==> src/rtl/mul_add_16bit_seq.sv <==
// -----------------------------------------------------------------------------
// mul_add_16bit_seq
//
// Sequential shift-add multiply-accumulate: p = q*d + r (all unsigned).
// This block is the inverse of the 16-bit divider. Given quotient, divisor and
// remainder, it rebuilds the dividend. It is also used as a standalone MAC.
// It runs one shift-add iteration per clock, always exactly WIDTH iterations.
//
// Ports
//   clk        in   1        rising-edge clock
//   rst        in   1        synchronous active-high reset
//   in_valid   in   1        operands valid
//   in_ready   out  1        block can accept operands (IDLE only)
//   q          in   WIDTH    multiplier (quotient)
//   d          in   WIDTH    multiplicand (divisor)
//   r          in   WIDTH    addend (remainder), zero-extended
//   out_valid  out  1        result valid (DONE only)
//   out_ready  in   1        downstream accepts result
//   p          out  2*WIDTH  registered result q*d + r
// -----------------------------------------------------------------------------
module mul_add_16bit_seq #(
    parameter int WIDTH = 16
) (
    input  logic               clk,
    input  logic               rst,
    input  logic               in_valid,
    output logic               in_ready,
    input  logic [WIDTH-1:0]   q,
    input  logic [WIDTH-1:0]   d,
    input  logic [WIDTH-1:0]   r,
    output logic               out_valid,
    input  logic               out_ready,
    output logic [2*WIDTH-1:0] p
);

    localparam int PW    = 2 * WIDTH;
    localparam int CNT_W = $clog2(WIDTH + 1);

    typedef enum logic [1:0] {
        IDLE = 2'd0,
        BUSY = 2'd1,
        DONE = 2'd2
    } state_t;

    state_t             state;
    logic [PW-1:0]      acc;
    logic [PW-1:0]      mcand;
    logic [WIDTH-1:0]   mplr;
    logic [CNT_W-1:0]   cnt;
    logic [PW-1:0]      acc_next;

    // One shift-add step. The addition never overflows, because the largest
    // possible final value, (2^W-1)^2 + (2^W-1), still fits in 2*WIDTH bits.
    function automatic logic [PW-1:0] shift_add_step(
        input logic [PW-1:0] acc_in,
        input logic [PW-1:0] mcand_in,
        input logic          bit_in
    );
        shift_add_step = bit_in ? (acc_in + mcand_in) : acc_in;
    endfunction

    assign acc_next = shift_add_step(acc, mcand, mplr[0]);

    // in_ready/out_valid are registered next to the state, so each one is a
    // pure function of the current state. p is loaded only when the
    // computation finishes, so it holds its value until the next DONE.
    always_ff @(posedge clk) begin
        if (rst) begin
            state     <= IDLE;
            in_ready  <= 1'b1;
            out_valid <= 1'b0;
            p         <= '0;
            acc       <= '0;
            mcand     <= '0;
            mplr      <= '0;
            cnt       <= '0;
        end else begin
            case (state)
                IDLE: begin
                    if (in_valid) begin
                        acc      <= {{WIDTH{1'b0}}, r};
                        mcand    <= {{WIDTH{1'b0}}, d};
                        mplr     <= q;
                        cnt      <= '0;
                        state    <= BUSY;
                        in_ready <= 1'b0;
                    end
                end
                BUSY: begin
                    acc   <= acc_next;
                    mcand <= mcand << 1;
                    mplr  <= mplr >> 1;
                    cnt   <= cnt + 1'b1;
                    // The WIDTH-th iteration happens on this edge. The
                    // result goes straight to p, with no extra cycle.
                    if (cnt == CNT_W'(WIDTH - 1)) begin
                        state     <= DONE;
                        out_valid <= 1'b1;
                        p         <= acc_next;
                    end
                end
                DONE: begin
                    if (out_ready) begin
                        state     <= IDLE;
                        out_valid <= 1'b0;
                        in_ready  <= 1'b1;
                    end
                end
                default: begin
                    state     <= IDLE;
                    in_ready  <= 1'b1;
                    out_valid <= 1'b0;
                end
            endcase
        end
    end

endmodule
==> config.mk <==
export PLATFORM = ihp-sg13g2
export DESIGN_NAME = mul_add_16bit_seq
export DESIGN_NICKNAME = d
export VERILOG_FILES = /design/src/rtl/mul_add_16bit_seq.sv
export SDC_FILE = /design/constraint.sdc
export NUM_CORES = 1
export LEC_CHECK = 0
export BUFFER_PORTS_ARGS = -buffer_cell sg13g2_buf_2
export CAP_MARGIN = 20
export CORE_ASPECT_RATIO = 2
export CORE_MARGIN = 18
export CORE_UTILIZATION = 40
export DETAILED_ROUTE_END_ITERATION = 7
export SLEW_MARGIN = 20
export SYNTH_ARGS = -nofsm -noshare
export SYNTH_HDL_FRONTEND = slang
export SYNTH_SLANG_ARGS = --single-unit
==> constraint.sdc <==
create_clock -name clk -period 3.1 [get_ports clk]
set_clock_uncertainty 0.15 [all_clocks]
set_input_delay 0.155 -clock clk [delete_from_list [all_inputs] [get_ports clk]]
set_output_delay 0.155 -clock clk [all_outputs]
set_load 0.01 [all_outputs]
Word level (Yosys, flattened, before mapping)
Index checks and enable logic that the tools add are counted.

Register bits: 121. Output and inout bits: 34. Word-level logic and storage cells: 44.

$add $sub $neg: 2. Equal/unequal tests: 6. Mux-type cells: 19. Bitwise logic cells: 2. Reductions and logical operators: 7.

Operators with widths (number): $pmux 32 s2 (2); $mux 32 (3); $add 32x32->32 (1); $pmux 16 s2 (1); $mux 16 (1); $pmux 5 s2 (1); $reduce_and 3->1 (3); $mux 2 (3); $ne 2x2->1 const B (3); $pmux 1 s3 (2); $pmux 2 s3 (1); $add 5x1->5 const B (1); $eq 5x4->1 const B (1); $mux 5 (1); $mux 1 (4); $reduce_and 2->1 (2); $eq 2x1->1 const B (1); $eq 2x2->1 const B (1); $logic_not 2->1 (1); $not 1->1 (2); $reduce_bool 2->1 (1).

Longest topological paths before layout
Gate-level depths: netlist (run 1).

Depth after elaboration: 3. Mapped depth: 14. Depth with buffers taken out: 12.

Least setup slack after synthesis (run 1)
OpenSTA, ideal clock, no wires.

Path kind: reg2reg. Start: register mcand[8]. End: register acc[30]. Library setup time: 120 ps. Arrival time: 1717 ps. Required time: 2830 ps. Path slack: 1114 ps. Cell stages (with the launch flop): 14. Cell sequence: dfrbpq_1 -> buf_16 -> nor2_2 -> o21ai_1 -> a221oi_1 -> nand4_1 -> o21ai_1 -> nand3b_1 -> a221oi_1 -> a21oi_2 -> nand3_1 -> nand3_1 -> or4_1 -> nand3_1.

Longest elaborated chain between the ends: 3.

RTL lines: start, declared (line 47) `logic [PW-1:0] mcand;`; start signal, assigned (line 82) `mcand <= {{WIDTH{1'b0}}, d};`; start signal, assigned (line 91) `mcand <= mcand << 1;`; $add 32x32->32 (line 59) `shift_add_step = bit_in ? (acc_in + mcand_in) : acc_in;`; $mux 32 (line 59); $pmux 32 s2 (line 78) `case (state)`; end signal, assigned (line 81) `acc <= {{WIDTH{1'b0}}, r};`; end signal, assigned (line 90) `acc <= acc_next;`; end, declared (line 46) `logic [PW-1:0] acc;`.

No other way between the ends. A chain may end at the register's enable or synchronous reset.

Worst setup path in the final report (run 1)
Start: register acc[8]. End: register acc[30].

Longest elaborated chain between the ends: 3.

RTL lines (line): $add 32x32->32 (59); $mux 32 (59); $pmux 32 s2 (78).

No other way between the ends.

==> results of run 1 <==
==> cell type report <==
cell class,count,area share
clock buffers,49,0.0852
clock inverters,7,0.00216
inverters,25,0.00771
multi-input cells,738,0.391
flip-flops and latches,121,0.336
tie cells,121,0.0497
repair buffers,220,0.129
==> metal layers <==
| metal | wire length, um | vias to the layer above | global-route usage |
|---|---|---|---|
| Metal5 | 31 | - | 0 |
| Metal4 | 1580 | 10 | 0.00284 |
| Metal3 | 11200 | 217 | 0.104 |
| Metal2 | 18400 | 3265 | 0.237 |
| Metal1 | - | 3885 | - |
==> power by group <==
group | total (mW) | switching (mW) | internal, mW
clock network | 2.15 | 0.614 | 1.53
logic | 0.331 | 0.190 | 0.141
registers | 2.21 | 0.0389 | 2.18
==> critical path, stage by stage, from the launching register on <==
cell	delay (ns)
dfrbpq_1	0.25
nor2_2	0.16
o21ai_1	0.13
a221oi_1	0.18
nand4_1	0.16
o21ai_1	0.28
nand3b_1	0.22
a221oi_1	0.21
a21oi_2	0.08
nand3_1	0.06
nand3_1	0.15
or4_1	0.20
nand3_1	0.04
==> timing repair <==
action                    CTS  global route
setup buffers               0             0
hold endpoints to repair   54             0
hold buffers               58             0
==> flip-flops by register name, summed over array words and instances, names as in the netlist <==
signal / cells
out_valid: 1
acc: 32
mplr: 16
in_ready: 1
mcand: 32
p: 32
cnt: 5
state: 2
==> synth_stat cells, types with 8 or more instances <==
cell,count
nor2_1,142
nand2_1,128
a21oi_1,121
dfrbpq_1,121
buf_1,80
o21ai_1,73
xnor2_1,41
a22oi_1,35
and2_1,31
nor3_1,27
inv_1,25
nand3_1,25
buf_8,21
xor2_1,20
a221oi_1,15
or2_1,15
a21o_1,9
or3_1,8
==> cell families after synthesis <==
family,share of synthesized area
compound gates,0.176
flops,0.416
mux,0.00382
xor+xnor,0.0621
buf+inv,0.100
simple gates,0.241
other cells,0.000509
==> stage by stage <==
stage,hold WS (ns),setup slack [ns],area [um^2],cells
2_1_floorplan,0.119,1.11,15100,1116
6_report,0.0280,0.724,17700,1281
3_3_place_gp,0.144,0.825,15200,1167
4_1_cts,0.0256,0.746,17700,1281
3_5_place_dp,0.146,0.757,15200,1167
5_1_grt,0.0546,0.522,17700,1281
==> worst paths after layout <==
check | from | end | slack [ns] | depth (start not counted)
min | r[9] | acc[9] | 0.03 | 5
max | acc[8] | acc[30] | 0.72 | 12
max reg2reg | acc[8] | acc[30] | 0.72 | 12
min reg2reg | mplr[4] | mplr[4] | 0.15 | 2
==> results.json, run 1 <==
{
  "status": "complete, but fails checks",
  "violations": "fanout limit",
  "num_vias": 7377,
  "hold_viol": 0,
  "grt_setup_unrepaired": "no",
  "cap_violations": 0,
  "clk_pin_slew_ns": 0.02,
  "die_w_um": 170,
  "max-slew-margin-rel": 0.844,
  "drcViolationCount": 0,
  "grt_max_degree": 17,
  "via_per_inst": 5.76,
  "required_ns": 3.20,
  "finalCritPeriodShare": 0.766,
  "pin_count": 86,
  "cts_root_buf": "buf_8",
  "drt_wl_total_um": 31200,
  "clock-sinks": 121,
  "hold_path.class": "in -> reg",
  "setup_violations": 0,
  "synth.distinct_cells": 37,
  "multiInputGateArea_um2": 6900,
  "power.density_nw_per_um2": 266,
  "place_hpwl_um": 24100,
  "ys.flop_type": "dfrbpq_1",
  "fp.dieArea_um2": 51400,
  "cp_data_arrival_time_ns": 2.48,
  "drt_iter0_drc": 384,
  "fillers": 2107,
  "taps": 0,
  "ir_drop_uv": 5800,
  "tritoncts": "done",
  "cts_resized": 0,
  "max_clock_freq_ghz": 0.421,
  "antenna_cells": 0,
  "drive_above_1_share": 0.112,
  "grt-ovfl-total": 0,
  "crit_path_end_kind": "flip-flop",
  "final.min_clock_period_ns": 2.38,
  "dr.pass1.iters": 5,
  "num_rows": 70,
  "leakagePower_nw": 1190,
  "antenna_found_initial": 0,
  "nets": 1328,
  "area_growth_pct": 23.8,
  "mostFrequentLayoutCells": "nor2_1, nand2_1, a21oi_1, dfrbpq_1, tiehi",
  "cp_max_fo": 7,
  "die_h_um": 303,
  "netlist_area_um2": 14300,
  "finalMaxSlewViolations": 0,
  "ys_seq_area_frac": 0.416,
  "cts_made_buffers": 49,
  "h-tree-depth": 5,
  "worst_pin_slew_ns": 0.391,
  "power.total_mw": 4.69,
  "setup_tns_ns": 0,
  "yosys-top-cells-area": "dfrbpq_1, a21oi_1, nor2_1",
  "grt_pass1_wl_um": 48100,
  "synth_top_area_cell": "dfrbpq_1",
  "ant_nets": 0,
  "start_kind": "flip-flop",
  "path_class": "reg -> reg",
  "first_global_vias": 7162,
  "coreArea_um2": 35200,
  "syn_area_per_cell_um2": 14.3,
  "regArea_um2": 5930,
  "routedWlPerCell_um": 24.4,
  "clock_latency_ns": 0.37,
  "synth.top_cell.area_share": 0.416,
  "cts_buffer_depth": 3,
  "port_buffers": 85,
  "syn_inst": 996,
  "initial_utilization": 0.406,
  "drv_fanout": 1,
  "ys_warn_count": 1,
  "fin_util": 0.502,
  "globalRouteTotalUtil": 0.0824,
  "final_common_cell": "nor2_1",
  "finalWeightedCongestion": 0.506,
  "synth-seq-cells": 121
}
Note: power is estimated with default switching activity, not from simulation.
==> run 2: changes to the inputs <==
==> constraint.sdc (replaced) <==
create_clock -name clk -period 2.35 [get_ports clk]
set_clock_uncertainty 0.15 [all_clocks]
set_input_delay 0.1175 -clock clk [delete_from_list [all_inputs] [get_ports clk]]
set_output_delay 0.1175 -clock clk [all_outputs]
set_load 0.01 [all_outputs]
==> run 2 against run 1 <==
The flow still finishes with violations (fanout limit); clock power rose by 33%; flip-flop and latch count unchanged; combinational power grew 33%; sequential power rose by 32%; count of clock-buffer cells in the layout stayed put; core utilization rose by 0.58 points; critical path depth unchanged; non-clock buffer count is 23 higher; sequential share of layout area down 0.32 points; via count increased by 2.0%; cell count up 1.8%; highest routed layer is now Metal4.
==> results.json, run 2 (synthesis gave the netlist of run 1 again) <==
{
  "cts_made_buffers": 49,
  "fp.dieArea_um2": 51400,
  "clock_latency_ns": 0.37,
  "drive_above_1_share": 0.130,
  "timing.rr.end": "acc[10]",
  "port_buffers": 85,
  "nets": 1351,
  "p_sw_frac": 0.184,
  "globalRouteTotalUtil": 0.0851,
  "max-slew-margin-rel": 0.867,
  "initial_utilization": 0.406,
  "grt_setup_unrepaired": "yes",
  "path_class": "reg -> reg",
  "start_kind": "flip-flop",
  "hold_viol": 0,
  "clk_pin_slew_ns": 0.02,
  "area_growth_pct": 25.2,
  "dr.pass1.iters": 5,
  "cts_root_buf": "buf_8",
  "num_vias": 7524,
  "setup_violations": 0,
  "max_clock_freq_ghz": 0.446,
  "leakagePower_nw": 1170,
  "post-place-ws_ns": 0.0823,
  "drt_iter0_drc": 529,
  "finalWeightedCongestion": 0.499,
  "power.density_nw_per_um2": 349,
  "clock-sinks": 121,
  "ant_nets": 0,
  "cts_buffer_depth": 3,
  "status": "complete, but fails checks",
  "p_seq_frac": 0.469,
  "final_common_cell": "nor2_1",
  "grt_pass1_wl_um": 49700,
  "coreArea_um2": 35200,
  "routedWlPerCell_um": 24.8,
  "worst_slack_ns": 0.108,
  "grt-ovfl-total": 0,
  "finalMaxSlewViolations": 0,
  "final.min_clock_period_ns": 2.24,
  "p_sw_mw": 1.15,
  "drv_fanout": 1,
  "pin_count": 86,
  "ff2ff_path_depth": 12,
  "antenna_found_initial": 0,
  "largest_registers": "acc (32), mcand (32), p (32)",
  "placed_cells": 1180,
  "mostFrequentLayoutCells": "nor2_1, nand2_1, tiehi",
  "layoutNonFillerInstCount": 1304,
  "pwr-share-comb": 0.071,
  "p_int_mw": 5.08,
  "whs_path_depth": 2,
  "final_area_um2": 17900,
  "violations": "fanout limit",
  "drt_wl_total_um": 32300,
  "cp_max_fo": 5,
  "r2r_slack_ns": 0.11,
  "regToRegStartpoint": "mcand[1]",
  "worst_pin_slew_ns": 0.332,
  "first_global_vias": 7212,
  "required_ns": 2.42,
  "dpl-instance-area_um2": 15300,
  "hold_end": "p[1]",
  "via_per_inst": 5.77,
  "tritoncts": "done",
  "h-tree-depth": 5,
  "num_rows": 70,
  "drcViolationCount": 0,
  "hold_slack_ns": 0.151,
  "place_hpwl_um": 25000,
  "power.share.clock": 0.460,
  "grt_max_degree": 17,
  "hold_path.class": "reg -> reg",
  "crit_path_end_kind": "flip-flop",
  "finalCritPeriodShare": 0.954,
  "antenna_cells": 0,
  "taps": 0,
  "cap_violations": 0,
  "die_w_um": 170,
  "cp_data_arrival_time_ns": 2.32,
  "die_h_um": 303,
  "ir_drop_uv": 6900,
  "min_from": "p[1]"
}
[run 2: cell types whose count changed in the layout (fill, tap and decap cells not counted), moves of 6 or more]
cell / before / now
dfrbpq_2: 0 / 6
dfrbpq_1: 121 / 115
buf_1: 77 / 98
buf_2: 85 / 93
dlygate4sd3_1: 58 / 52
[run 2: worst max path at each step]
| stage | startpoint | to | slack, ns | depth (start not counted) |
|---|---|---|---|---|
| after floorplan | mcand[8] | acc[30] | 0.36 | 13 |
| after global placement | mcand[4] | acc[31] | 0.13 | 12 |
| after detailed placement | mcand[8] | acc[31] | 0.08 | 13 |
| after CTS | mcand[8] | acc[31] | 0.06 | 13 |
| after global routing | mcand[1] | acc[10] | -0.04 | 12 |
| final | mcand[1] | acc[10] | 0.11 | 12 |
[run 2: layer usage]
layer	wire, um	vias up	global-route usage
Metal4	1890	0	0.00474
Metal1	-	3938	-
Metal2	19300	3328	0.249
Metal5	0	-	0
Metal3	11100	258	0.103
[run 2: power by group through the flow]
stage	registers [mW]	logic [mW]	clock network, mW
after floorplan	2.91	0.328	0
after global placement	2.94	0.372	0
after detailed placement	2.94	0.374	0
after CTS	2.92	0.430	2.88
after global routing	2.93	0.492	2.99
final	2.92	0.440	2.87
[run 2: metrics by stage]
stage	total power [mW]	TNS, ns	util
final	6.23	0	0.508
after global routing	6.42	-0.289	0.508
after CTS	6.23	0	0.502
after detailed placement	3.32	0	0.434
after global placement	3.31	0	0.434
after floorplan	3.24	0	-
[run 2: cell type report]
type / instances / area (um^2)
fillers: 2117 / 17300
repair buffers: 243 / 2400
flip-flops and latches: 121 / 5940
clock inverters: 7 / 38.1
clock buffers: 49 / 1500
tie cells: 121 / 878
multi-input cells: 738 / 6970
inverters: 25 / 136
[run 2: critical path, stage by stage (launching register included)]
cell      delay (ns)
dfrbpq_1        0.20
or2_1           0.14
nand3_1         0.06
nand4_1         0.19
nand3_1         0.11
a22oi_1         0.12
or2_1           0.13
a221oi_1        0.30
or4_2           0.20
nand3_1         0.18
nand3_1         0.10
o21ai_1         0.06
a221oi_1        0.14
[run 2: timing repair]
action                                  4_1_cts  5_1_grt
hold buffers                                 52        0
hold endpoints to repair                     66        0
setup buffers                                 0       16
endpoints found under the setup margin        0       30
resized for setup                             0       19
==> run 3: changes to the inputs <==
--- a/config.mk
+++ b/config.mk
@@ -7,7 +7,7 @@
 export LEC_CHECK = 0
 export BUFFER_PORTS_ARGS = -buffer_cell sg13g2_buf_2
 export CAP_MARGIN = 20
-export CORE_ASPECT_RATIO = 2
+export CORE_ASPECT_RATIO = 0.9
 export CORE_MARGIN = 18
 export CORE_UTILIZATION = 40
 export DETAILED_ROUTE_END_ITERATION = 7
==> constraint.sdc (replaced) <==
create_clock -name clk -period 2.3 [get_ports clk]
set_clock_uncertainty 0.15 [all_clocks]
set_input_delay 0.115 -clock clk [delete_from_list [all_inputs] [get_ports clk]]
set_output_delay 0.115 -clock clk [all_outputs]
set_load 0.01 [all_outputs]
==> run 3 against run 2 <==
Wire length is 6.2% lower; the flow still finishes with violations (fanout limit); core utilization increased by 0.079 points; count of clock-buffer cells in the layout unchanged; worst hold slack gained 0.00088 ns; first-iteration DRC count down 28%; highest routed layer unchanged; critical path depth up 2.
==> results.json, run 3 (synthesis gave the netlist of run 1 again) <==
{
  "dr.pass1.iters": 5,
  "hold_viol": 0,
  "initial_utilization": 0.404,
  "power.density_nw_per_um2": 354,
  "mostFrequentLayoutCells": "nor2_1, nand2_1, tiehi",
  "tritoncts": "done",
  "regToRegStartpoint": "acc[8]",
  "grt_pass1_wl_um": 47500,
  "regArea_um2": 5950,
  "globalRouteTotalUtil": 0.0794,
  "area_growth_pct": 25.9,
  "die_h_um": 215,
  "nets": 1367,
  "cp_max_fo": 4,
  "status": "complete, but fails checks",
  "start_kind": "flip-flop",
  "fp.dieArea_um2": 50600,
  "cpMostUsedCell": "o21ai_1",
  "cts_buffer_depth": 3,
  "antenna_found_initial": 0,
  "power.total_mw": 6.35,
  "drive_above_1_share": 0.128,
  "via_per_inst": 5.71,
  "crit_slowest_cell": "a221oi_1",
  "final_area_um2": 18000,
  "antenna_cells": 0,
  "num_rows": 47,
  "h-tree-depth": 5,
  "dpl-instance-area_um2": 15400,
  "ant_nets": 0,
  "fillers": 2075,
  "grt_setup_unrepaired": "yes",
  "finalCritPeriodShare": 0.966,
  "pin_count": 86,
  "drcViolationCount": 0,
  "path_class": "reg -> reg",
  "cts_made_buffers": 49,
  "max-slew-margin-rel": 0.839,
  "crit_path_end_kind": "flip-flop",
  "cp-startpoint": "acc[8]",
  "clock_latency_ns": 0.37,
  "required_ns": 2.39,
  "finalMaxSlewViolations": 0,
  "leakagePower_nw": 1190,
  "cts_root_buf": "buf_8",
  "setup_violations": 0,
  "worst_slack_ns": 0.0789,
  "grt-ovfl-total": 0,
  "ir_drop_uv": 6980,
  "cp_data_arrival_time_ns": 2.31,
  "port_buffers": 85,
  "clock-sinks": 121,
  "drt_iter0_drc": 379,
  "cap_violations": 0,
  "finalWeightedCongestion": 0.487,
  "violations": "fanout limit",
  "routedWlPerCell_um": 22.9,
  "post-place-ws_ns": 0.0193,
  "hold_path.class": "reg -> reg",
  "max_clock_freq_ghz": 0.450,
  "coreArea_um2": 35300,
  "largest_registers": "acc (32), mcand (32), p (32)",
  "die_w_um": 235,
  "max_stage_delay_ns": 0.23,
  "clk_pin_slew_ns": 0.02,
  "worst_pin_slew_ns": 0.405,
  "num_vias": 7540,
  "grt_max_degree": 17,
  "drv_fanout": 1,
  "final_common_cell": "nor2_1",
  "min_from": "mplr[2]",
  "multiInputGateArea_um2": 6920,
  "cp_cell_sequence": "buf_2 > nor2_2 > o21ai_1 > a221oi_1 > nand4_1 > buf_1 > o21ai_1 > o21ai_1 > a221oi_1 > buf_1 > xnor2_1 > nand2_1 > or3_1 > a21oi_1",
  "place_hpwl_um": 22700,
  "taps": 0,
  "hold_slack_ns": 0.152,
  "drt_wl_total_um": 30300,
  "final.min_clock_period_ns": 2.22,
  "first_global_vias": 7682
}
[run 3: area by class of cell]
type / count / share of cell area
multi-input combinational: 738 / 0.385
sequential: 121 / 0.331
timing repair buffer: 259 / 0.141
clock buffer: 49 / 0.0838
tie: 121 / 0.0489
inverter: 25 / 0.00758
clock inverter: 7 / 0.00212
[run 3: path summary, 6_finish.rpt]
kind | end | slack [ns] | depth (start not counted)
worst max-delay path | acc[19] | 0.08 | 14
worst max register to register | acc[19] | 0.08 | 14
worst min register to register | mplr[2] | 0.15 | 2
worst min-delay path | mplr[2] | 0.15 | 2
[run 3: timing repair]
| action | CTS | global route |
|---|---|---|
| resized for setup | 0 | 16 |
| hold endpoints to repair | 67 | 0 |
| setup buffers | 0 | 21 |
| hold buffers | 52 | 0 |
| endpoints found under the setup margin | 0 | 16 |
[run 3: per-layer routing]
metal,GRT usage,part of all wire,wire length [um],vias to the layer above
Metal3,0.136,0.47,14300,182
Metal4,0.00245,0.036,1100,0
Metal5,0,0,0,-
Metal1,-,-,-,3955
Metal2,0.184,0.49,14900,3403
[run 3: metrics by stage]
| stage | cells | TNS (ns) | utilization |
|---|---|---|---|
| 6_report | 1320 | 0 | 0.509 |
| 5_1_grt | 1320 | -0.108 | 0.509 |
| 4_1_cts | 1299 | 0 | 0.503 |
| 3_5_place_dp | 1191 | 0 | 0.435 |
| 3_3_place_gp | 1191 | 0 | 0.435 |
| 2_1_floorplan | 1116 | 0 | - |
[run 3: where the power goes]
group / switching (mW) / total [mW] / internal (mW)
registers: 0.0439 / 2.98 / 2.94
logic: 0.265 / 0.462 / 0.198
clock network: 0.841 / 2.91 / 2.07
[run 3: worst max-delay path: cells and delay by family (launching register included)]
kind / cells / cell delay (ns)
AOI/OAI and AO/OA: 6 / 0.88
xor gates and xnor gates: 1 / 0.10
buffers and inverters: 3 / 0.30
DFF: 1 / 0.19
and+or+nand+nor: 4 / 0.47
